File: config.mk
export PLATFORM = asap7
export DESIGN_NAME = conv3d_loop_scheduler_flat
export DESIGN_NICKNAME = d
export VERILOG_FILES = /design/src/rtl/conv3d_loop_scheduler_if.sv /design/src/rtl/conv3d_loop_scheduler.sv /design/src/flat_wrapper.sv
export SDC_FILE = /design/constraint.sdc
export NUM_CORES = 1
export LEC_CHECK = 0
export ABC_AREA = 1
export ABC_CLOCK_PERIOD_IN_PS = 2140
export BUFFER_PORTS_ARGS = -buffer_cell BUFx4_ASAP7_75t_R
export CAP_MARGIN = 15
export CORE_MARGIN = 0.75
export CORE_UTILIZATION = 60
export CORNER = TC
export CTS_CLUSTER_SIZE = 40
export DETAILED_ROUTE_END_ITERATION = 8
export GPL_TIMING_DRIVEN = 1
export PLACE_DENSITY = 0.83
export SYNTH_ARGS = -nofsm -noshare
export SYNTH_HDL_FRONTEND = slang
export SYNTH_SLANG_ARGS = --single-unit
File: constraint.sdc
# times in ps, capacitances in fF
create_clock -name clk -period 2140 [get_ports clk]
set_input_delay 321 -clock clk [delete_from_list [all_inputs] [get_ports clk]]
set_output_delay 321 -clock clk [all_outputs]
set_load 1 [all_outputs]
File: src/rtl/conv3d_loop_scheduler_if.sv
// -----------------------------------------------------------------------------
// conv3d_loop_scheduler_if
// Beat bus between the 3-D convolution loop scheduler and the MAC datapath.
//
// Parameters
//   DIM_W      width of every loop index (must match the scheduler's DIM_W)
//
// Signals
//   mac_valid  scheduler -> datapath  index tuple valid this cycle
//   mac_ready  datapath -> scheduler  datapath accepts the tuple this cycle
//   idx_*      scheduler -> datapath  current loop indices
//   in_d/h/w   scheduler -> datapath  input coordinates (DIM_W+1 bits)
//   acc_first  scheduler -> datapath  first term of an output-point accumulation
//   acc_last   scheduler -> datapath  last term of an output-point accumulation
//
// Modports
//   master     scheduler side
//   slave      datapath side
// -----------------------------------------------------------------------------
interface conv3d_loop_scheduler_if #(
   parameter int DIM_W = 8
);
   logic             mac_valid;
   logic             mac_ready;
   logic [DIM_W-1:0] idx_oc;
   logic [DIM_W-1:0] idx_od;
   logic [DIM_W-1:0] idx_oh;
   logic [DIM_W-1:0] idx_ow;
   logic [DIM_W-1:0] idx_ic;
   logic [DIM_W-1:0] idx_kd;
   logic [DIM_W-1:0] idx_kh;
   logic [DIM_W-1:0] idx_kw;
   logic [DIM_W:0]   in_d;
   logic [DIM_W:0]   in_h;
   logic [DIM_W:0]   in_w;
   logic             acc_first;
   logic             acc_last;

   modport master (
      output mac_valid,
      input  mac_ready,
      output idx_oc, idx_od, idx_oh, idx_ow, idx_ic, idx_kd, idx_kh, idx_kw,
      output in_d, in_h, in_w,
      output acc_first, acc_last
   );

   modport slave (
      input  mac_valid,
      output mac_ready,
      input  idx_oc, idx_od, idx_oh, idx_ow, idx_ic, idx_kd, idx_kh, idx_kw,
      input  in_d, in_h, in_w,
      input  acc_first, acc_last
   );
endinterface

File: src/rtl/conv3d_loop_scheduler.sv
// -----------------------------------------------------------------------------
// conv3d_loop_scheduler
// Walks the eight nested loops of a stride-1, unpadded 3-D convolution
// (oc, od, oh, ow, ic, kd, kh, kw; kw innermost) and presents one index tuple
// per beat to a MAC datapath over a valid/ready handshake.
//
// Parameters
//   DIM_W   width of every configuration dimension and loop index
//   CNT_W   width of the stall counter (only used with CONV3D_SCHED_PERF_EN)
//
// Ports
//   clk, rst       clock, synchronous active-high reset
//   start          one-cycle pass request, honoured only in IDLE
//   cfg_oc..cfg_k  out-channels, output depth/height/width, in-channels,
//                  cubic kernel size; latched when start is accepted
//   mac            beat bus (master modport): mac_valid/mac_ready, indices,
//                  input coordinates, acc_first/acc_last
//   busy           high while tuples are being issued
//   done           one-cycle pulse when a pass finishes
//   stall_cnt      cycles with mac_valid && !mac_ready in the current pass,
//                  saturating; present only when CONV3D_SCHED_PERF_EN is defined
//
// Build option
//   CONV3D_SCHED_PERF_EN   adds the stall_cnt performance counter
// -----------------------------------------------------------------------------
module conv3d_loop_scheduler #(
   parameter int DIM_W = 8,
   parameter int CNT_W = 32
) (
   input  logic                     clk,
   input  logic                     rst,
   input  logic                     start,
   input  logic [DIM_W-1:0]         cfg_oc,
   input  logic [DIM_W-1:0]         cfg_od,
   input  logic [DIM_W-1:0]         cfg_oh,
   input  logic [DIM_W-1:0]         cfg_ow,
   input  logic [DIM_W-1:0]         cfg_ic,
   input  logic [DIM_W-1:0]         cfg_k,
   conv3d_loop_scheduler_if.master  mac,
   output logic                     busy,
   output logic                     done
`ifdef CONV3D_SCHED_PERF_EN
   ,
   output logic [CNT_W-1:0]         stall_cnt
`endif
);

   localparam logic [DIM_W-1:0] ONE = DIM_W'(1);

   if (CNT_W < 1) begin : g_cnt_w_check
      $error("CNT_W must be at least 1");
   end

   typedef enum logic [1:0] {
      ST_IDLE,
      ST_RUN,
      ST_DONE
   } state_t;

   state_t state;

   // Latched configuration
   logic [DIM_W-1:0] oc_r, od_r, oh_r, ow_r, ic_r, k_r;

   // Per-loop terminal values (cfg - 1)
   logic [DIM_W-1:0] oc_m, od_m, oh_m, ow_m, ic_m, k_m;

   assign oc_m = oc_r - ONE;
   assign od_m = od_r - ONE;
   assign oh_m = oh_r - ONE;
   assign ow_m = ow_r - ONE;
   assign ic_m = ic_r - ONE;
   assign k_m  = k_r  - ONE;

   // Carry chain: each loop advances only when every inner loop wraps.
   logic c_kh, c_kd, c_ic, c_ow, c_oh, c_od, c_oc, last_all;

   assign c_kh     = (mac.idx_kw == k_m);
   assign c_kd     = c_kh & (mac.idx_kh == k_m);
   assign c_ic     = c_kd & (mac.idx_kd == k_m);
   assign c_ow     = c_ic & (mac.idx_ic == ic_m);
   assign c_oh     = c_ow & (mac.idx_ow == ow_m);
   assign c_od     = c_oh & (mac.idx_oh == oh_m);
   assign c_oc     = c_od & (mac.idx_od == od_m);
   assign last_all = c_oc & (mac.idx_oc == oc_m);

   function automatic logic [DIM_W-1:0] step_idx(
      input logic [DIM_W-1:0] idx,
      input logic [DIM_W-1:0] max_v,
      input logic             adv
   );
      if (!adv)
         return idx;
      return (idx == max_v) ? '0 : idx + ONE;
   endfunction

   logic [DIM_W-1:0] nxt_oc, nxt_od, nxt_oh, nxt_ow, nxt_ic, nxt_kd, nxt_kh, nxt_kw;
   logic [DIM_W:0]   nxt_in_d, nxt_in_h, nxt_in_w;
   logic             nxt_first, nxt_last;

   always_comb begin
      nxt_kw    = step_idx(mac.idx_kw, k_m,  1'b1);
      nxt_kh    = step_idx(mac.idx_kh, k_m,  c_kh);
      nxt_kd    = step_idx(mac.idx_kd, k_m,  c_kd);
      nxt_ic    = step_idx(mac.idx_ic, ic_m, c_ic);
      nxt_ow    = step_idx(mac.idx_ow, ow_m, c_ow);
      nxt_oh    = step_idx(mac.idx_oh, oh_m, c_oh);
      nxt_od    = step_idx(mac.idx_od, od_m, c_od);
      nxt_oc    = step_idx(mac.idx_oc, oc_m, c_oc);
      nxt_in_d  = {1'b0, nxt_od} + {1'b0, nxt_kd};
      nxt_in_h  = {1'b0, nxt_oh} + {1'b0, nxt_kh};
      nxt_in_w  = {1'b0, nxt_ow} + {1'b0, nxt_kw};
      nxt_first = (nxt_ic == '0) && (nxt_kd == '0) && (nxt_kh == '0) && (nxt_kw == '0);
      nxt_last  = (nxt_ic == ic_m) && (nxt_kd == k_m) && (nxt_kh == k_m) && (nxt_kw == k_m);
   end

   logic cfg_zero;
   logic cfg_single;

   assign cfg_zero   = (cfg_oc == '0) || (cfg_od == '0) || (cfg_oh == '0) ||
                       (cfg_ow == '0) || (cfg_ic == '0) || (cfg_k  == '0);
   assign cfg_single = (cfg_ic == ONE) && (cfg_k == ONE);

   always_ff @(posedge clk) begin
      if (rst) begin
         state         <= ST_IDLE;
         oc_r          <= '0;
         od_r          <= '0;
         oh_r          <= '0;
         ow_r          <= '0;
         ic_r          <= '0;
         k_r           <= '0;
         mac.mac_valid <= 1'b0;
         mac.idx_oc    <= '0;
         mac.idx_od    <= '0;
         mac.idx_oh    <= '0;
         mac.idx_ow    <= '0;
         mac.idx_ic    <= '0;
         mac.idx_kd    <= '0;
         mac.idx_kh    <= '0;
         mac.idx_kw    <= '0;
         mac.in_d      <= '0;
         mac.in_h      <= '0;
         mac.in_w      <= '0;
         mac.acc_first <= 1'b0;
         mac.acc_last  <= 1'b0;
         busy          <= 1'b0;
         done          <= 1'b0;
      end else begin
         case (state)
            ST_IDLE: begin
               done <= 1'b0;
               if (start) begin
                  oc_r       <= cfg_oc;
                  od_r       <= cfg_od;
                  oh_r       <= cfg_oh;
                  ow_r       <= cfg_ow;
                  ic_r       <= cfg_ic;
                  k_r        <= cfg_k;
                  mac.idx_oc <= '0;
                  mac.idx_od <= '0;
                  mac.idx_oh <= '0;
                  mac.idx_ow <= '0;
                  mac.idx_ic <= '0;
                  mac.idx_kd <= '0;
                  mac.idx_kh <= '0;
                  mac.idx_kw <= '0;
                  mac.in_d   <= '0;
                  mac.in_h   <= '0;
                  mac.in_w   <= '0;
                  if (cfg_zero) begin
                     // Empty iteration space: report completion without issuing tuples.
                     state         <= ST_DONE;
                     done          <= 1'b1;
                     mac.acc_first <= 1'b0;
                     mac.acc_last  <= 1'b0;
                  end else begin
                     state         <= ST_RUN;
                     mac.mac_valid <= 1'b1;
                     busy          <= 1'b1;
                     mac.acc_first <= 1'b1;
                     mac.acc_last  <= cfg_single;
                  end
               end
            end

            ST_RUN: begin
               // mac_valid is constantly high in RUN, so ready alone marks a transfer.
               if (mac.mac_ready) begin
                  if (last_all) begin
                     state         <= ST_DONE;
                     mac.mac_valid <= 1'b0;
                     busy          <= 1'b0;
                     done          <= 1'b1;
                     mac.acc_first <= 1'b0;
                     mac.acc_last  <= 1'b0;
                  end else begin
                     mac.idx_oc    <= nxt_oc;
                     mac.idx_od    <= nxt_od;
                     mac.idx_oh    <= nxt_oh;
                     mac.idx_ow    <= nxt_ow;
                     mac.idx_ic    <= nxt_ic;
                     mac.idx_kd    <= nxt_kd;
                     mac.idx_kh    <= nxt_kh;
                     mac.idx_kw    <= nxt_kw;
                     mac.in_d      <= nxt_in_d;
                     mac.in_h      <= nxt_in_h;
                     mac.in_w      <= nxt_in_w;
                     mac.acc_first <= nxt_first;
                     mac.acc_last  <= nxt_last;
                  end
               end
            end

            ST_DONE: begin
               done  <= 1'b0;
               state <= ST_IDLE;
            end

            default: begin
               state         <= ST_IDLE;
               mac.mac_valid <= 1'b0;
               busy          <= 1'b0;
               done          <= 1'b0;
            end
         endcase
      end
   end

`ifdef CONV3D_SCHED_PERF_EN
   always_ff @(posedge clk) begin
      if (rst) begin
         stall_cnt <= '0;
      end else if ((state == ST_IDLE) && start) begin
         stall_cnt <= '0;
      end else if (mac.mac_valid && !mac.mac_ready && (stall_cnt != '1)) begin
         stall_cnt <= stall_cnt + CNT_W'(1);
      end
   end
`endif

endmodule

File: src/flat_wrapper.sv
// flat-port wrapper written by rule: the top's interface ports become plain ports
module conv3d_loop_scheduler_flat 
#(
   parameter int DIM_W = 8,
   parameter int CNT_W = 32
)
  (clk, rst, start, cfg_oc, cfg_od, cfg_oh, cfg_ow, cfg_ic, cfg_k, busy, done, mac_mac_valid, mac_mac_ready, mac_idx_oc, mac_idx_od, mac_idx_oh, mac_idx_ow, mac_idx_ic, mac_idx_kd, mac_idx_kh, mac_idx_kw, mac_in_d, mac_in_h, mac_in_w, mac_acc_first, mac_acc_last);
  conv3d_loop_scheduler_if #(.DIM_W(DIM_W)) mac_i ();
  input  logic clk;
  input  logic rst;
  input  logic start;
  input  logic [DIM_W-1:0] cfg_oc;
  input  logic [DIM_W-1:0] cfg_od;
  input  logic [DIM_W-1:0] cfg_oh;
  input  logic [DIM_W-1:0] cfg_ow;
  input  logic [DIM_W-1:0] cfg_ic;
  input  logic [DIM_W-1:0] cfg_k;
  output logic busy;
  output logic done;
  output wire logic [$bits(mac_i.mac_valid)-1:0] mac_mac_valid;
  input wire logic [$bits(mac_i.mac_ready)-1:0] mac_mac_ready;
  output wire logic [$bits(mac_i.idx_oc)-1:0] mac_idx_oc;
  output wire logic [$bits(mac_i.idx_od)-1:0] mac_idx_od;
  output wire logic [$bits(mac_i.idx_oh)-1:0] mac_idx_oh;
  output wire logic [$bits(mac_i.idx_ow)-1:0] mac_idx_ow;
  output wire logic [$bits(mac_i.idx_ic)-1:0] mac_idx_ic;
  output wire logic [$bits(mac_i.idx_kd)-1:0] mac_idx_kd;
  output wire logic [$bits(mac_i.idx_kh)-1:0] mac_idx_kh;
  output wire logic [$bits(mac_i.idx_kw)-1:0] mac_idx_kw;
  output wire logic [$bits(mac_i.in_d)-1:0] mac_in_d;
  output wire logic [$bits(mac_i.in_h)-1:0] mac_in_h;
  output wire logic [$bits(mac_i.in_w)-1:0] mac_in_w;
  output wire logic [$bits(mac_i.acc_first)-1:0] mac_acc_first;
  output wire logic [$bits(mac_i.acc_last)-1:0] mac_acc_last;
  assign mac_mac_valid = mac_i.mac_valid;
  assign mac_i.mac_ready = mac_mac_ready;
  assign mac_idx_oc = mac_i.idx_oc;
  assign mac_idx_od = mac_i.idx_od;
  assign mac_idx_oh = mac_i.idx_oh;
  assign mac_idx_ow = mac_i.idx_ow;
  assign mac_idx_ic = mac_i.idx_ic;
  assign mac_idx_kd = mac_i.idx_kd;
  assign mac_idx_kh = mac_i.idx_kh;
  assign mac_idx_kw = mac_i.idx_kw;
  assign mac_in_d = mac_i.in_d;
  assign mac_in_h = mac_i.in_h;
  assign mac_in_w = mac_i.in_w;
  assign mac_acc_first = mac_i.acc_first;
  assign mac_acc_last = mac_i.acc_last;
  conv3d_loop_scheduler #(.DIM_W(DIM_W), .CNT_W(CNT_W)) u_core (.clk(clk), .rst(rst), .start(start), .cfg_oc(cfg_oc), .cfg_od(cfg_od), .cfg_oh(cfg_oh), .cfg_ow(cfg_ow), .cfg_ic(cfg_ic), .cfg_k(cfg_k), .mac(mac_i), .busy(busy), .done(done));
endmodule
File: asap7_excerpts/config.mk
# Some lines of asap7/config.mk
# The design's config.mk overrides what is set with ?=.
export DONT_USE_CELLS          = *x1p*_ASAP7* *xp*_ASAP7*
export DONT_USE_CELLS          += SDF* ICG*
export IO_PLACER_H             ?= M4
export IO_PLACER_V             ?= M5
export MIN_ROUTING_LAYER       ?= M2
export MIN_CLK_ROUTING_LAYER   ?= M4
export MAX_ROUTING_LAYER       ?= M7
File: asap7_excerpts/tech.lef
# Some lines of asap7/lef/asap7_tech_1x_201209.lef
LAYER M1
  TYPE ROUTING ;
  DIRECTION VERTICAL ;
  PITCH 0.036 ;
  WIDTH 0.018 ;
END M1
LAYER M2
  TYPE ROUTING ;
  DIRECTION HORIZONTAL ;
  WIDTH 0.018 ;
  PITCH 0.045 0.036 ;
END M2
LAYER M3
  TYPE ROUTING ;
  DIRECTION VERTICAL ;
  PITCH 0.036 ;
  WIDTH 0.018 ;
END M3
LAYER M4
  TYPE ROUTING ;
  DIRECTION HORIZONTAL ;
  PITCH 0.048 ;
  WIDTH 0.024 ;
END M4
LAYER M5
  TYPE ROUTING ;
  DIRECTION VERTICAL ;
  PITCH 0.048 ;
  WIDTH 0.024 ;
END M5
LAYER M6
  TYPE ROUTING ;
  DIRECTION HORIZONTAL ;
  PITCH 0.064 ;
  WIDTH 0.032 ;
END M6
LAYER M7
  TYPE ROUTING ;
  DIRECTION VERTICAL ;
  PITCH 0.064 ;
  WIDTH 0.032 ;
  TYPE ROUTING ;
  DIRECTION VERTICAL ;
END M7
# Some lines of asap7/lef/asap7sc7p5t_28_R_1x_220121a.lef
SITE asap7sc7p5t
  CLASS CORE ;
  SIZE 0.054 BY 0.270 ;
END asap7sc7p5t
File: asap7_excerpts/setRC.tcl
# Some lines of asap7/setRC.tcl
# kohm/um and fF/um, for estimates until the routed wires are extracted.
set_layer_rc -layer M2 -resistance 4.62311E-02 -capacitance 1.84542E-01
set_layer_rc -layer M3 -resistance 3.63251E-02 -capacitance 1.53955E-01
set_layer_rc -layer M4 -resistance 2.03083E-02 -capacitance 1.89434E-01
set_layer_rc -layer M5 -resistance 1.93005E-02 -capacitance 1.71593E-01
set_layer_rc -layer M6 -resistance 1.18619E-02 -capacitance 1.76146E-01
set_layer_rc -layer M7 -resistance 1.25311E-02 -capacitance 1.47030E-01
set_wire_rc -signal -resistance 3.23151E-02 -capacitance 1.73323E-01
set_wire_rc -clock -resistance 5.13971E-02 -capacitance 1.44549E-01
File: asap7_excerpts/cells.lib
/* Parts of the Liberty data used for synthesis and timing (excerpt, values as in the source). It
   holds, for a selection of cell families, the type with the most total area after synthesis of run
   1. Some cells of the worst setup path after layout of run 1 are included. Delay tables are given
   for some arcs of that path, cut to the rows and columns near its slews and loads. Where several
   tables fit an arc's edges, the slowest sets its delay; tables that set no delay on this path are
   left out. The other tables are samples, cut to their first index points. All files have the units
   and conditions of the first. Everything else is left out. */
/* asap7/lib/NLDM/asap7sc7p5t_AO_RVT_TT_nldm_211120.lib.gz */
library (asap7sc7p5t_AO_RVT_TT_nldm_211120) {
  delay_model : table_lookup;
  capacitive_load_unit (1,ff);
  leakage_power_unit : "1pW";
  time_unit : "1ps";
  voltage_unit : "1V";
  nom_temperature : 25;
  nom_voltage : 0.7;
  operating_conditions (PVT_0P7V_25C) {
    process : 1;
    temperature : 25;
    voltage : 0.7;
  }
  cell (AOI21x1_ASAP7_75t_R) {
    area : 0.11664;
    leakage_power () {
      value : 126.959;
    }
    pin (Y) {
      direction : output;
      function : "(!A1 * !B) + (!A2 * !B)";
      max_capacitance : 23.04;
    }
    pin (A1) {
      direction : input;
      capacitance : 1.11252;
    }
    pin (A2) {
      direction : input;
      capacitance : 0.963289;
    }
    pin (B) {
      direction : input;
      capacitance : 1.13437;
    }
  }
}
/* asap7/lib/NLDM/asap7sc7p5t_OA_RVT_TT_nldm_211120.lib.gz */
library (asap7sc7p5t_OA_RVT_TT_nldm_211120) {
  lu_table_template (delay_template_7x7_x1) {
    variable_1 : input_net_transition;
    variable_2 : total_output_net_capacitance;
  }
  cell (OAI21x1_ASAP7_75t_R) {
    area : 0.11664;
    pin (Y) {
      direction : output;
      function : "(!A1 * !A2) + (!B)";
      max_capacitance : 46.08;
      timing () {
        related_pin : "A2";
        timing_sense : negative_unate;
        timing_type : combinational;
        cell_rise (delay_template_7x7_x1) {
          index_1 ("5, 10, 20");
          index_2 ("0.72, 1.44");
          values ( \
            "10.3322, 13.1683", \
            "11.6909, 14.5349", \
            "14.1583, 17.2087" \
          );
        }
      }
    }
    pin (A1) {
      direction : input;
      capacitance : 1.1124;
    }
    pin (A2) {
      direction : input;
      capacitance : 0.952497;
    }
    pin (B) {
      direction : input;
      capacitance : 1.25069;
    }
  }
}
/* asap7/lib/NLDM/asap7sc7p5t_SEQ_RVT_TT_nldm_220123.lib */
library (asap7sc7p5t_SEQ_RVT_TT_nldm_220123) {
  power_lut_template (passive_power_template_7x1) {
    variable_1 : input_transition_time;
  }
  cell (DFFHQNx1_ASAP7_75t_R) {
    area : 0.2916;
    leakage_power () {
      value : 229.737;
    }
    pin (QN) {
      direction : output;
      function : "IQN";
      max_capacitance : 46.08;
    }
    pin (CLK) {
      direction : input;
      capacitance : 0.474736;
      internal_power () {
        when : "(!D * !QN)";
        fall_power (passive_power_template_7x1) {
          index_1 ("5, 10");
          values ( \
            "0.573837, 0.570405" \
          );
        }
      }
    }
    pin (D) {
      direction : input;
      capacitance : 0.558822;
    }
    ff (IQN,IQNN) {
      clocked_on : "CLK";
      next_state : "!D";
    }
  }
}
/* asap7/lib/NLDM/asap7sc7p5t_SIMPLE_RVT_TT_nldm_211120.lib.gz */
library (asap7sc7p5t_SIMPLE_RVT_TT_nldm_211120) {
  lu_table_template (delay_template_7x7_x1) {
    variable_1 : input_net_transition;
    variable_2 : total_output_net_capacitance;
  }
  cell (FAx1_ASAP7_75t_R) {
    area : 0.20412;
    pin (CON) {
      direction : output;
      function : "(!A * !B) + (!A * !CI) + (!B * !CI)";
      max_capacitance : 46.08;
      timing () {
        related_pin : "CI";
        timing_sense : negative_unate;
        timing_type : combinational;
        when : "(A * !B)";
        cell_fall (delay_template_7x7_x1) {
          index_1 ("20, 40");
          index_2 ("1.44, 2.88, 5.76");
          values ( \
            "23.1991, 31.6901, 48.2413", \
            "29.6789, 38.1638, 54.9147" \
          );
        }
      }
    }
    pin (SN) {
      direction : output;
      function : "(A * B * !CI) + (A * !B * CI) + (!A * B * CI) + (!A * !B * !CI)";
      max_capacitance : 46.08;
    }
    pin (A) {
      direction : input;
      capacitance : 1.82696;
    }
    pin (B) {
      direction : input;
      capacitance : 1.99671;
    }
    pin (CI) {
      direction : input;
      capacitance : 1.49446;
    }
  }
  cell (NAND2x1_ASAP7_75t_R) {
    area : 0.08748;
    leakage_power () {
      value : 91.2355;
    }
    pin (Y) {
      direction : output;
      function : "(!A) + (!B)";
      max_capacitance : 46.08;
    }
    pin (A) {
      direction : input;
      capacitance : 0.990183;
    }
    pin (B) {
      direction : input;
      capacitance : 0.990331;
    }
  }
  cell (NAND2x2_ASAP7_75t_R) {
    area : 0.1458;
    pin (Y) {
      direction : output;
      function : "(!A) + (!B)";
      max_capacitance : 92.16;
      timing () {
        related_pin : "A";
        timing_sense : negative_unate;
        timing_type : combinational;
        cell_rise (delay_template_7x7_x1) {
          index_1 ("80, 160");
          index_2 ("5.76, 11.52");
          values ( \
            "43.8463, 58.3173", \
            "60.3941, 80.5302" \
          );
        }
      }
    }
    pin (A) {
      direction : input;
      capacitance : 1.92205;
    }
    pin (B) {
      direction : input;
      capacitance : 2.03952;
    }
  }
  cell (NOR2x1_ASAP7_75t_R) {
    area : 0.08748;
    leakage_power () {
      value : 82.0628;
    }
    pin (Y) {
      direction : output;
      function : "(!A * !B)";
      max_capacitance : 46.08;
    }
    pin (A) {
      direction : input;
      capacitance : 1.00136;
    }
    pin (B) {
      direction : input;
      capacitance : 1.01718;
    }
  }
  cell (NOR3x1_ASAP7_75t_R) {
    area : 0.16038;
    pin (Y) {
      direction : output;
      function : "(!A * !B * !C)";
      max_capacitance : 46.08;
      timing () {
        related_pin : "B";
        timing_sense : negative_unate;
        timing_type : combinational;
        cell_fall (delay_template_7x7_x1) {
          index_1 ("20, 40");
          index_2 ("11.52, 23.04, 46.08");
          values ( \
            "51.2907, 88.6378, 163.475", \
            "58.2415, 95.7397, 170.391" \
          );
        }
      }
    }
    pin (A) {
      direction : input;
      capacitance : 1.31584;
    }
    pin (B) {
      direction : input;
      capacitance : 1.27821;
    }
    pin (C) {
      direction : input;
      capacitance : 1.2352;
    }
  }
  cell (XOR2x2_ASAP7_75t_R) {
    area : 0.16038;
    leakage_power () {
      value : 239.295;
    }
    pin (Y) {
      direction : output;
      function : "(A * !B) + (!A * B)";
      max_capacitance : 92.16;
    }
    pin (A) {
      direction : input;
      capacitance : 0.920837;
    }
    pin (B) {
      direction : input;
      capacitance : 0.972031;
    }
  }
}
Word-level counts from Yosys, hierarchy flattened. Index checks and enable logic that the tools add are counted.

Memory bits (read-only): 0. Bits in latches: 0. Bits in writable memories: 0. Flip-flop bits (word level): 145. Memories kept: 0.

Div/mod/pow operators: 0. Order comparisons: 0. $mul: 0. Add/sub/neg operators: 17. Bitwise logic cells: 8. Mux-type cells: 75. Shift operators: 0. Reduce and logical (&&, ||, !) cells: 31. Equality and inequality tests: 22.

Operators with widths (number): $mux W8 (32); $pmux W8 S2 (8); $eq A8 B8 Y1 (12); $logic_not A8 Y1 (10); $add A8 B1 Y8 const B (8); $mux W9 (7); $pmux W9 S2 (3); $sub A8 B1 Y8 const B (6); $add A8 B8 Y9 (3); $eq A8 B1 Y1 const B (2); $mux W1 (16); $reduce_and A5 Y1 (2); $mux W2 (4); $ne A2 B2 Y1 const B (4); $and A1 B1 Y1 (7); $logic_and A1 B1 Y1 (7); $pmux W1 S2 (3); $reduce_and A3 Y1 (2); $logic_or A1 B1 Y1 (5); $ne A2 B1 Y1 const B (2); $pmux W2 S2 (1); $reduce_and A2 Y1 (2); $reduce_and A4 Y1 (1); $pmux W1 S3 (1); other kinds (5) (5).

Longest topological paths before layout. Gate-level depths: netlist of run 1.

Depth after elaboration: 12. Mapped depth: 26.

Least setup slack after synthesis of run 1. OpenSTA, ideal clock, no wires.

Path kind: register -> register. Start point: register u_core.k_r[1]. End point: register u_core.mac.in_d[7] (netlist name). Setup slack: 1435.8 ps. Data arrival time: 682.7 ps. Cell stages (with the launch flop): 25. Required time: 2118.5 ps. Period minus slack after synthesis: 704.2 ps. Cells stage by stage: DFFHQNx1 > NAND2x2 > NOR2x2 > AOI21x1 > NOR2x2 > XOR2x2 > NOR2x1 > NAND3x1 > NOR2x2 > NAND3x2 > NOR2x2 > NAND2x2 > NOR2x1 > INVx1 > AO221x1 > BUFx2 > FAx1 > INVx1 > FAx1 > NAND3x1 > AOI21x1 > AND2x2 > OAI21x1 > NAND2x1 > AOI21x1.

Word-level cells in the longest chain between the ends: 12. Elaborated cells on any way between the ends: 20.

Ends and longest elaborated chain: from (decl) (line conv3d_loop_scheduler.sv:63) `logic [DIM_W-1:0] oc_r, od_r, oh_r, ow_r, ic_r, k_r;`; from (signal assigned) (line conv3d_loop_scheduler.sv:159) `k_r <= cfg_k;`; $sub A8 B1 Y8 * (line conv3d_loop_scheduler.sv:73) `assign k_m = k_r - ONE;`; $eq A8 B8 Y1, on equally long branches (line conv3d_loop_scheduler.sv:78, conv3d_loop_scheduler.sv:79); $and A1 B1 Y1 (line conv3d_loop_scheduler.sv:79) `assign c_kd = c_kh & (mac.idx_kh == k_m);`; $and A1 B1 Y1 (line conv3d_loop_scheduler.sv:80) `assign c_ic = c_kd & (mac.idx_kd == k_m);`; $and A1 B1 Y1 (line conv3d_loop_scheduler.sv:81) `assign c_ow = c_ic & (mac.idx_ic == ic_m);`; $and A1 B1 Y1 (line conv3d_loop_scheduler.sv:82) `assign c_oh = c_ow & (mac.idx_ow == ow_m);`; $and A1 B1 Y1 (line conv3d_loop_scheduler.sv:83) `assign c_od = c_oh & (mac.idx_oh == oh_m);`; $mux W8 (line conv3d_loop_scheduler.sv:94) `return (idx == max_v) ? '0 : idx + ONE;`; $add A8 B8 Y9 (line conv3d_loop_scheduler.sv:110) `nxt_in_d = {1'b0, nxt_od} + {1'b0, nxt_kd};`; $mux W9 (line conv3d_loop_scheduler.sv:190) `if (last_all) begin`; $mux W9 (line conv3d_loop_scheduler.sv:189) `if (mac.mac_ready) begin`; $pmux W9 S2 (line conv3d_loop_scheduler.sv:150) `case (state)`.

Every way passes the cells marked *; elsewhere a longest branch is shown, timed or not. The select of a mux whose other input is x is not followed. A chain may end at the register's enable or synchronous reset.

Final worst setup path of run 1.
Start point: register u_core.k_r[0]. End point: register u_core.mac.in_d[7] (netlist name).

Word-level cells in the longest chain between the ends: 12. Elaborated cells on any way between the ends: 20.

Ends and longest elaborated chain (line): $sub A8 B1 Y8 * (conv3d_loop_scheduler.sv:73); $eq A8 B8 Y1, on equally long branches (conv3d_loop_scheduler.sv:78, conv3d_loop_scheduler.sv:79); $and A1 B1 Y1 (conv3d_loop_scheduler.sv:79); $and A1 B1 Y1 (conv3d_loop_scheduler.sv:80); $and A1 B1 Y1 (conv3d_loop_scheduler.sv:81); $and A1 B1 Y1 (conv3d_loop_scheduler.sv:82); $and A1 B1 Y1 (conv3d_loop_scheduler.sv:83); $mux W8 (conv3d_loop_scheduler.sv:94); $add A8 B8 Y9 (conv3d_loop_scheduler.sv:110); $mux W9 (conv3d_loop_scheduler.sv:190); $mux W9 (conv3d_loop_scheduler.sv:189); $pmux W9 S2 (conv3d_loop_scheduler.sv:150).

Marks and branches as above.

The excerpt's cells in the synthesized netlist of run 1.
Instances and area: DFFHQNx1 (number 145, area 42.282 sq um); NAND2x1 (number 169, area 14.784 sq um); XOR2x2 (number 91, area 14.595 sq um); NOR2x1 (number 158, area 13.822 sq um); AOI21x1 (number 101, area 11.781 sq um); OAI21x1 (number 64, area 7.465 sq um); NOR3x1 (number 30, area 4.811 sq um); FAx1 (number 5, area 1.021 sq um); NAND2x2 (number 5, area 0.729 sq um); types not in the excerpt (31) (number 799, area 67.607 sq um); total (number 1567, area 178.897 sq um).

Worst setup path after layout of run 1, arc by arc. Loads are pin plus wire capacitance. Wire resistance can move a delay away from a plain table lookup.

Path kind: register -> register. Clock arrival at the launching flip-flop: 87.0 ps.

Arc by arc: DFFHQNx1 (pins CLK -> QN, transitions rise -> fall, input wire delay 0.0 ps, input slew 17.2 ps, fanout 9, load 9.34 fF, cell delay 87.7 ps, output arrival 174.8 ps); NAND2x2 (pins A -> Y, transitions fall -> rise, input wire delay 1.0 ps, input slew 80.3 ps, fanout 5, load 6.96 fF, cell delay 46.7 ps, output arrival 222.5 ps); NOR2x2 (pins A -> Y, transitions rise -> fall, input wire delay 0.8 ps, input slew 53.2 ps, fanout 8, load 9.59 fF, cell delay 37.9 ps, output arrival 261.2 ps); AOI21x1 (pins A2 -> Y, transitions fall -> rise, input wire delay 0.9 ps, input slew 47.6 ps, fanout 6, load 7.63 fF, cell delay 47.9 ps, output arrival 310.1 ps); NOR3x1 (pins A -> Y, transitions rise -> fall, input wire delay 0.9 ps, input slew 80.0 ps, fanout 2, load 2.74 fF, cell delay 35.6 ps, output arrival 346.6 ps); OAI21x1 (pins A1 -> Y, transitions fall -> rise, input wire delay 0.4 ps, input slew 39.3 ps, fanout 1, load 1.46 fF, cell delay 23.3 ps, output arrival 370.3 ps); NOR3x1 (pins B -> Y, transitions rise -> fall, input wire delay 0.1 ps, input slew 26.8 ps, fanout 12, load 13.99 fF, cell delay 59.1 ps, output arrival 429.5 ps); NAND3x1 (pins A -> Y, transitions fall -> rise, input wire delay 4.4 ps, input slew 113.6 ps, fanout 12, load 13.17 fF, cell delay 98.2 ps, output arrival 532.1 ps); NOR2x1 (pins B -> Y, transitions rise -> fall, input wire delay 2.7 ps, input slew 139.5 ps, fanout 12, load 11.82 fF, cell delay 88.3 ps, output arrival 623.2 ps); NAND2x1 (pins B -> Y, transitions fall -> rise, input wire delay 1.3 ps, input slew 109.0 ps, fanout 11, load 12.78 fF, cell delay 93.2 ps, output arrival 717.8 ps); NOR2x1 (pins B -> Y, transitions rise -> fall, input wire delay 4.1 ps, input slew 134.5 ps, fanout 9, load 9.33 fF, cell delay 75.5 ps, output arrival 797.3 ps); NAND2x1 (pins B -> Y, transitions fall -> rise, input wire delay 0.8 ps, input slew 97.4 ps, fanout 1, load 0.70 fF, cell delay 26.0 ps, output arrival 824.1 ps); AO21x1 (pins A1 -> Y, transitions rise -> rise, input wire delay 0.1 ps, input slew 27.6 ps, fanout 2, load 1.98 fF, cell delay 26.7 ps, output arrival 850.9 ps); NOR2x1 (pins B -> Y, transitions rise -> fall, input wire delay 0.2 ps, input slew 22.9 ps, fanout 2, load 1.39 fF, cell delay 15.3 ps, output arrival 866.3 ps); INVx1 (pins A -> Y, transitions fall -> rise, input wire delay 0.0 ps, input slew 26.9 ps, fanout 1, load 1.66 fF, cell delay 18.1 ps, output arrival 884.5 ps); FAx1 (pins CI -> CON, transitions rise -> fall, input wire delay 0.2 ps, input slew 21.6 ps, fanout 2, load 2.17 fF, cell delay 27.9 ps, output arrival 912.6 ps); INVx1 (pins A -> Y, transitions fall -> rise, input wire delay 0.2 ps, input slew 50.5 ps, fanout 2, load 2.68 fF, cell delay 29.7 ps, output arrival 942.5 ps); FAx1 (pins CI -> CON, transitions rise -> fall, input wire delay 0.2 ps, input slew 35.6 ps, fanout 2, load 1.87 fF, cell delay 30.7 ps, output arrival 973.4 ps); NAND3x1 (pins C -> Y, transitions fall -> rise, input wire delay 0.1 ps, input slew 45.9 ps, fanout 2, load 1.62 fF, cell delay 32.6 ps, output arrival 1006.1 ps); AOI21x1 (pins A2 -> Y, transitions rise -> fall, input wire delay 0.1 ps, input slew 33.1 ps, fanout 4, load 3.13 fF, cell delay 21.0 ps, output arrival 1027.2 ps); AND2x2 (pins B -> Y, transitions fall -> fall, input wire delay 0.4 ps, input slew 27.9 ps, fanout 1, load 1.02 fF, cell delay 26.0 ps, output arrival 1053.6 ps); OAI21x1 (pins A2 -> Y, transitions fall -> rise, input wire delay 0.1 ps, input slew 8.8 ps, fanout 1, load 1.06 fF, cell delay 12.7 ps, output arrival 1066.4 ps); NAND2x1 (pins A -> Y, transitions rise -> fall, input wire delay 0.1 ps, input slew 19.3 ps, fanout 1, load 1.05 fF, cell delay 11.6 ps, output arrival 1078.1 ps); AOI21x1 (pins A2 -> Y, transitions fall -> rise, input wire delay 0.1 ps, input slew 15.3 ps, fanout 1, load 0.59 fF, cell delay 12.4 ps, output arrival 1090.5 ps).

Data arrival time: 1090.6 ps. Required time: 2209.6 ps. Setup slack: 1119.0 ps.

==> impl_metrics.ini, run 1 <==
[outcome]
status = finished clean

[detailed_routing]
wl_m2_um = 1510
topRoutingLayerUsed = M6
totalWireLength_um = 4120
via_per_inst = 7.73
dr_wl_m3_um = 1980
dr_total_vias = 14000
wl_m4_um = 532
first_pass_iters = 4
drcViolationCount = 0
first_iter_violations = 335
ant_nets = 0
wl_per_cell_um = 2.27

[clock_network]
cts_setup_buffers = 0
root_buffer = BUFx4
cts.sinks = 145
cts_resized = 0
cts_buffer_depth = 2
htreeDepth = 4
cts-buffers-inserted = 17
cts_tree = done
postCtsHoldBufs = 0
cts.clk_slew.worst_paths_ps = 17
clk_latency_ps = 88

[pwr]
p_leak_nw = 182
power_switching_share_pct = 43.5
p_seq_share_pct = 24.8
combPwrFrac_pct = 59.1
power_mw = 0.531
p_switching_mw = 0.231
power.density_nw_per_um2 = 2670
clock_power_share_pct = 16.1
internal_power_mw = 0.300
ir_drop_v = 0.00107

[synth]
ys_seq_area_share_pct = 23.6
synth.top_cell.area_share_pct = 23.6
synth.avg_cell_area_um2 = 0.114
synthCells = 1567
syn_area_um2 = 179
yosysUniqueCellTypes = 40
synth-seq-cells = 145
syn_nets = 1624
yosysTopAreaCell = DFFHQNx1
ys_warn_count = 1
synth.area.top_cells = DFFHQNx1 24%, NAND2x1 8.3%, XOR2x2 8.2%, NOR2x1 7.7%, AOI21x1 6.6%

[critical_path]
startpoint_type = flip-flop
critPathKind = flip-flop to flip-flop
ff2ff_path_depth = 23
cp.depth = 23
worst_setup_path_end_kind = flip-flop
startpoint = u_core.k_r[0]
crit_buf_inv = 2
crit_chain = NAND2x2, NOR2x2, AOI21x1, NOR3x1, OAI21x1, NOR3x1, NAND3x1, NOR2x1, NAND2x1, NOR2x1, NAND2x1, AO21x1, NOR2x1, INVx1, FAx1, INVx1, FAx1, NAND3x1, AOI21x1, AND2x2, OAI21x1, NAND2x1, AOI21x1
crit_path_top_delay_cell = NAND3x1
cp.arrival_ps = 1091
crit_family = simple AND/OR/NAND/NOR gates
crit_path_max_fanout = 12
r2r_start = u_core.k_r[0]
worstPathRequired_ps = 2210
cpPeakStageDelay_ps = 98

[timing]
fin_ws_ps = 1119
tightest_slew_ps = 277
slew_viol_final = 0
fin_crit_ps = 1021
fin_crit_sh_pct = 47.7
fmax_mhz = 979
fin_skew_ps = 6.47
rsz0062_at_grt = false
setup_tns_ps = 0
max_slew_margin_pct = 13.4
hold_violations = 0
finalSetupViolCount = 0

[cells_and_area]
antennaDiodeCount = 0
final_common_cell = INVx1
area_delta_synth_final_pct = 11.3
fillCellCount = 1554
layout_common_cells = 240 x INVx1, 169 x NAND2x1, 158 x NOR2x1
fin_area_um2 = 199
layout.nets = 1732
utilization_pct = 67.9
drive_gt1_share_pct = 30.6

[floorplan]
start_util_pct = 61.1
die_w_um = 18.8
coreArea_um2 = 293
dieArea_um2 = 352
rows = 63
ios = 148
die_h_um = 18.8

[place]
hpwlAfterDp_um = 3120
gp_congestion = 0.618
place_ws_ps = 1151
dpl_cell_area_um2 = 193
port_buffers = 147

[run]
cap_violations = 0

[grt]
first_global_vias = 12600
grt_pass1_wl_um = 6440
grt_max_degree = 97
gr-total-overflow = 0
grt_usage_pct = 14.5

[hold_path]
whs_path_depth = 1
hold_path_class = flip-flop to flip-flop
worstHoldStart = u_core.k_r[5]
final cells by class:
cell class | count | area (µm²) | area share (%)
multi-input combinational | 1112 | 120 | 60.5
clock buffer | 20 | 4.36 | 2.19
inverter | 246 | 10.8 | 5.45
sequential | 145 | 42.3 | 21.2
tap | 126 | 3.67 | 1.85
timing repair buffer | 153 | 15.5 | 7.80
clock inverter | 12 | 1.97 | 0.989
worst paths after layout:
| kind | endpoint | slack, ps |
|---|---|---|
| max | u_core.mac.in_d[7] | 1119 |
| min | u_core.k_r[5] | 65 |
| max reg2reg | u_core.mac.in_d[7] | 1119 |
| min reg2reg | u_core.k_r[5] | 65 |
through the flow:
stage	hold slack (ps)	cells
after floorplan	63.2	1567
after global placement	65.6	1782
after detailed placement	66.2	1782
after CTS	66.1	1814
after global routing	68.6	1814
final	65.4	1814
Yosys cell counts:
master      n
AOI211x1    1
AOI22x1     5
XNOR2x2    10
NAND3x2     2
OAI21x1    64
FAx1        5
XOR2x2     91
AND5x1      9
AND4x1      4
AO22x1      1
AOI221x1    1
AOI21x1   101
BUFx3       5
NOR2x2      6
AO21x1     93
OR3x1      31
OAI22x1     1
BUFx12f     1
DFFHQNx1  145
BUFx6f      5
AO32x1     12
AND2x4      1
OR2x2       5
INVx1     242
INVx2       4
BUFx4f      2
NOR3x1     30
OR4x1      12
NOR2x1    158
AND3x1     53
AND2x2     59
NAND2x1   169
AO21x2      1
OA211x2    59
MAJx2       1
AO221x1     1
NAND2x2     5
NAND3x1    35
BUFx2      51
OA21x2     86
power by group through the flow:
stage | sequential (mW) | clock [mW] | combinational (mW)
5_1_grt | 0.133 | 0.0882 | 0.327
3_5_place_dp | 0.135 | 0 | 0.310
4_1_cts | 0.132 | 0.0856 | 0.312
2_1_floorplan | 0.130 | 0 | 0.272
6_report | 0.132 | 0.0855 | 0.314
3_3_place_gp | 0.134 | 0 | 0.308
registers in the layout, indices dropped and copies added (netlist names), 2 cells and up:
register and flops:
u_core.ic_r 8, u_core.k_r 8, u_core.mac.idx_ic 8, u_core.mac.idx_kd 8
u_core.mac.idx_kh 8, u_core.mac.idx_kw 8, u_core.mac.idx_oc 8, u_core.mac.idx_od 8
u_core.mac.idx_oh 8, u_core.mac.idx_ow 8, u_core.mac.in_d 9, u_core.mac.in_h 9
u_core.mac.in_w 9, u_core.oc_r 8, u_core.od_r 8, u_core.oh_r 8
u_core.ow_r 8, u_core.state 2
cells by family (layout without fill, tap and decap cells):
logic type	Yosys count	after routing	synth area share, %
AND/OR/NAND/NOR	579	579	31.9
AO/OA/AOI/OAI	426	426	25.8
buffers and inverters	310	431	9.05
flip-flops	145	145	23.6
XOR/XNOR	101	101	9.05
adder cells (fa/ha/maj)	6	6	0.644
per-layer routing:
layer	GRT usage [%]	vias to the layer above
M1	-	5339
M2	35.0	7543
M3	29.2	1019
M4	3.66	121
M5	2.57	2
M6	0	0
M7	0	-
Note: power is estimated with default switching activity, not from simulation.
==> run 2: changes to the inputs <==
--- a/config.mk
+++ b/config.mk
@@ -6,7 +6,7 @@
 export NUM_CORES = 1
 export LEC_CHECK = 0
 export ABC_AREA = 1
-export ABC_CLOCK_PERIOD_IN_PS = 2140
+export ABC_CLOCK_PERIOD_IN_PS = 1060
 export BUFFER_PORTS_ARGS = -buffer_cell BUFx4_ASAP7_75t_R
 export CAP_MARGIN = 15
 export CORE_MARGIN = 0.75
==> constraint.sdc (replaced) <==
# times in ps, capacitances in fF
create_clock -name clk -period 1060 [get_ports clk]
set_input_delay 159 -clock clk [delete_from_list [all_inputs] [get_ports clk]]
set_output_delay 159 -clock clk [all_outputs]
set_load 1 [all_outputs]
==> run 2 against run 1 <==
Wire length is 1.1% higher; final area is 0.21% higher; clock power is 100% higher; clock skew is 0.40 ps higher.
==> impl_metrics.ini, run 2 (same netlist as run 1, synthesis figures left out) <==
[clock_network]
cts_setup_buffers = 0
cts-buffers-inserted = 17
root_buffer = BUFx4
cts_tree = done
cts_resized = 0
cts.clk_slew.worst_paths_ps = 17
cts_buffer_depth = 2
cts.sinks = 145
clk_latency_ps = 88
htreeDepth = 4
postCtsHoldBufs = 0

[timing]
max_slew_margin_pct = 30.0
fin_crit_sh_pct = 88.3
slew_viol_final = 0
hold_violations = 0
finalSetupViolCount = 0
rsz0062_at_grt = false
fin_skew_ps = 6.87
fmax_mhz = 1070
tightest_slew_ps = 224
fin_ws_ps = 124
setup_tns_ps = 0
fin_crit_ps = 936

[critical_path]
ff2ff_path_depth = 23
crit_buf_inv = 2
cp.arrival_ps = 1005
r2r_start = u_core.k_r[0]
cp.depth = 23
worst_setup_path_end_kind = flip-flop
worstPathRequired_ps = 1129
crit_family = simple AND/OR/NAND/NOR gates
cpPeakStageDelay_ps = 96
critPathKind = flip-flop to flip-flop
startpoint_type = flip-flop
crit_path_top_delay_cell = NAND3x1
crit_chain = NAND2x2, NOR2x2, AOI21x1, NOR3x1, OAI21x1, NOR3x1, NAND3x1, NOR2x1, NAND2x1, NOR2x1, NAND2x1, AO21x1, NOR2x1, INVx1, FAx1, INVx1, FAx1, NAND3x1, AOI21x1, AND2x2, OAI21x1, NAND2x1, AOI21x1
r2r_slack_ps = 124
crit_end = u_core.mac.in_d[7]
startpoint = u_core.k_r[0]
r2r_end = u_core.mac.in_d[7]
crit_path_max_fanout = 12

[grt]
gr-total-overflow = 0
grt_pass1_wl_um = 6500
grt_max_degree = 88
grt_usage_pct = 14.7
first_global_vias = 12700

[cells_and_area]
antennaDiodeCount = 0
utilization_pct = 68.1
layout_common_cells = 240 x INVx1, 169 x NAND2x1, 158 x NOR2x1
fin_area_um2 = 199
drive_gt1_share_pct = 30.7
final_common_cell = INVx1
layout.nets = 1734
reg_top3 = u_core.mac.in_d (9), u_core.mac.in_h (9), u_core.mac.in_w (9)
area_delta_synth_final_pct = 11.5

[floorplan]
die_h_um = 18.8
coreArea_um2 = 293
ios = 148
die_w_um = 18.8
dieArea_um2 = 352
rows = 63
start_util_pct = 61.1

[detailed_routing]
first_pass_iters = 4
ant_nets = 0
dr_total_vias = 13900
wl_per_cell_um = 2.29
totalWireLength_um = 4170
via_per_inst = 7.65
first_iter_violations = 214
drcViolationCount = 0

[pwr]
p_leak_nw = 183
clock_power_share_pct = 16.1
power_switching_share_pct = 43.7
p_switching_mw = 0.470
ir_drop_v = 0.00185
p_seq_share_pct = 24.7
combPwrFrac_pct = 59.2
power.density_nw_per_um2 = 5390
internal_power_mw = 0.605

[run]
cap_violations = 0

[place]
dpl_cell_area_um2 = 193
place_ws_ps = 154
gp_congestion = 0.600
hpwlAfterDp_um = 3150
port_buffers = 147

[hold_path]
hold_path_class = flip-flop to flip-flop

[outcome]
status = finished clean
[run 2: cell count changes in the layout (fill, tap and decap cells not counted), sizes merged]
cell	change
INV	-1
CKINVDC	+1
BUF	+2
[run 2: power groups by stage]
stage / registers (mW) / clock network [mW] / logic, mW
detailed placement: 0.272 / 0 / 0.628
finish: 0.266 / 0.173 / 0.636
floorplan: 0.262 / 0 / 0.550
global placement: 0.271 / 0 / 0.622
global route: 0.268 / 0.178 / 0.662
CTS: 0.266 / 0.173 / 0.632
[run 2: worst min-delay path by stage]
stage	endpoint	start	cells past startpoint
2_1_floorplan	u_core.k_r[5]	u_core.k_r[5]	1
3_3_place_gp	u_core.k_r[5]	u_core.k_r[5]	1
3_5_place_dp	u_core.k_r[5]	u_core.k_r[5]	1
4_1_cts	u_core.k_r[5]	u_core.k_r[5]	1
5_1_grt	u_core.k_r[5]	u_core.k_r[5]	1
6_report	u_core.k_r[5]	u_core.k_r[5]	1
[run 2: final cells by class]
| cell class | count | area [µm²] |
|---|---|---|
| timing repair buffer | 155 | 15.8 |
| clock inverter | 12 | 2.16 |
| sequential | 145 | 42.3 |
| tap | 126 | 3.67 |
| multi-input combinational | 1112 | 120 |
| inverter | 246 | 10.8 |
| clock buffer | 20 | 4.36 |
| fill | 1547 | 93.5 |
[run 2: metrics by stage]
stage / std cells / hold WS (ps) / power, mW
final: 1816 / 66.1 / 1.07
after global routing: 1816 / 67.8 / 1.11
after CTS: 1816 / 66.0 / 1.07
after detailed placement: 1784 / 66.1 / 0.900
after global placement: 1784 / 65.8 / 0.893
after floorplan: 1567 / 63.2 / 0.812
[run 2: routing by layer]
| layer | part of all wire, % | wire length (µm) | GRT usage [%] |
|---|---|---|---|
| M3 | 48 | 2000 | 29.7 |
| M2 | 36 | 1510 | 35.0 |
| M5 | 2.4 | 101 | 2.96 |
| M6 | 0 | 0 | 0 |
| M4 | 13 | 556 | 3.62 |
| M7 | 0 | 0 | 0 |
[run 2: worst register-to-register path, stage delays in order, from the launching register on]
cell and delay (ps):
DFFHQNx1 89, NAND2x2 48, NOR2x2 39, AOI21x1 49, NOR3x1 37, OAI21x1 24
NOR3x1 60, NAND3x1 99, NOR2x1 89, NAND2x1 42, NOR2x1 49, NAND2x1 26
AO21x1 26, NOR2x1 15, INVx1 18, FAx1 27, INVx1 30, FAx1 31
NAND3x1 34, AOI21x1 21, AND2x2 26, OAI21x1 13, NAND2x1 12, AOI21x1 13
==> run 3: changes to the inputs <==
--- a/config.mk
+++ b/config.mk
@@ -15,7 +15,7 @@
 export CTS_CLUSTER_SIZE = 40
 export DETAILED_ROUTE_END_ITERATION = 8
 export GPL_TIMING_DRIVEN = 1
-export PLACE_DENSITY = 0.83
+export PLACE_DENSITY = 0.82
 export SYNTH_ARGS = -nofsm -noshare
 export SYNTH_HDL_FRONTEND = slang
 export SYNTH_SLANG_ARGS = --single-unit
==> run 3 against run 2 <==
Cell count did not move; sequential cell count did not move; sequential share of layout area barely moved; first-iteration DRC count fell by 5.6%; clock power fell by 7%; global-route usage fell by 0.11 points; sequential power barely moved; clock skew fell by 0.35 ps; wire length barely moved.
==> impl_metrics.ini, run 3 (same netlist as run 1, synthesis figures left out) <==
[outcome]
status = finished clean

[detailed_routing]
via_per_inst = 7.71
first_pass_iters = 4
wl_m4_um = 561
wl_per_cell_um = 2.29
drcViolationCount = 0
totalWireLength_um = 4160
ant_nets = 0
dr_wl_m3_um = 1980
dr_total_vias = 14000
wl_m2_um = 1520
first_iter_violations = 202

[place]
port_buffers = 147
place_ws_ps = 166
hpwlAfterDp_um = 3200
dpl_cell_area_um2 = 193
gp_congestion = 0.615

[timing]
finalSetupViolCount = 0
fin_ws_ps = 140
fin_crit_sh_pct = 86.8
max_slew_margin_pct = 40.9
fin_crit_ps = 920
hold_violations = 0
setup_tns_ps = 0
slew_viol_final = 0
tightest_slew_ps = 189
fin_skew_ps = 6.52
rsz0062_at_grt = false
fmax_mhz = 1090

[grt]
grt_max_degree = 71
first_global_vias = 12800
gr-total-overflow = 0
grt_usage_pct = 14.6
grt_pass1_wl_um = 6480

[floorplan]
start_util_pct = 61.1
rows = 63
coreArea_um2 = 293
dieArea_um2 = 352
ios = 148
die_h_um = 18.8
die_w_um = 18.8

[cells_and_area]
area_delta_synth_final_pct = 11.3
layout_common_cells = 240 x INVx1, 169 x NAND2x1, 158 x NOR2x1
fin_area_um2 = 199
reg_top3 = u_core.mac.in_d (9), u_core.mac.in_h (9), u_core.mac.in_w (9)
antennaDiodeCount = 0
layout.nets = 1734
final_common_cell = INVx1
drive_gt1_share_pct = 30.7

[critical_path]
cp.arrival_ps = 990
worst_setup_path_end_kind = flip-flop
startpoint_type = flip-flop
worstPathRequired_ps = 1130
crit_family = simple AND/OR/NAND/NOR gates
crit_path_top_delay_cell = NAND3x1
critPathKind = flip-flop to flip-flop
crit_buf_inv = 4
cpPeakStageDelay_ps = 95
crit_path_max_fanout = 12

[clock_network]
cts_buffer_depth = 2
cts_resized = 0
cts_tree = done
cts-buffers-inserted = 17
cts_setup_buffers = 0
clk_latency_ps = 89
cts.sinks = 145
postCtsHoldBufs = 0
htreeDepth = 4
cts.clk_slew.worst_paths_ps = 18
root_buffer = BUFx4

[pwr]
ir_drop_v = 0.00198
p_leak_nw = 182
power.density_nw_per_um2 = 5320

[hold_path]
hold_path_class = flip-flop to flip-flop

[run]
cap_violations = 0
## run 3: cell count changes in the layout (fill, tap and decap cells not counted)
cell / previous run / this run
INVx3: 3 / 2
INVx5: 1 / 3
BUFx4f: 1 / 0
BUFx6f: 1 / 0
INVx8: 1 / 0
BUFx3: 7 / 8
CKINVDCx5p33: 2 / 3
BUFx10: 16 / 18
BUFx24: 2 / 0
## run 3: stage by stage
step | cells | hold WS [ps] | total power [mW] | utilization, %
floorplan | 1567 | 63.2 | 0.812 | -
global placement | 1784 | 65.7 | 0.892 | 65.8
detailed placement | 1784 | 66.1 | 0.899 | 65.8
CTS | 1816 | 66.1 | 1.06 | 68.0
global route | 1816 | 67.5 | 1.09 | 68.0
finish | 1816 | 66.1 | 1.06 | 68.0
## run 3: area by class of cell
type / count / area, µm²
inverter: 246 / 10.8
sequential: 145 / 42.3
timing repair buffer: 155 / 15.7
multi-input combinational: 1112 / 120
clock inverter: 13 / 2.46
fill: 1536 / 93.9
tap: 126 / 3.67
clock buffer: 19 / 3.78
## run 3: path summary, 6_finish.rpt
path / startpoint / endpoint / slack (ps) / cells after the start
worst max register to register: u_core.k_r[0] / u_core.mac.in_d[7] / 140 / 25
worst max-delay path: u_core.k_r[0] / u_core.mac.in_d[7] / 140 / 25
worst min register to register: u_core.k_r[5] / u_core.k_r[5] / 66 / 1
worst min-delay path: u_core.k_r[5] / u_core.k_r[5] / 66 / 1
## run 3: where the power goes
group	internal [mW]	switching, mW
Clock	0.0820	0.0785
Combinational	0.283	0.350
Sequential	0.227	0.0387
## run 3: metal layers
metal,GRT usage [%],vias to the layer above,share of wire [%]
M5,3.16,0,2.6
M7,0,-,0
M4,4.14,124,13
M2,34.6,7544,36
M1,-,5343,-
M6,0,0,0
M3,29.0,992,47
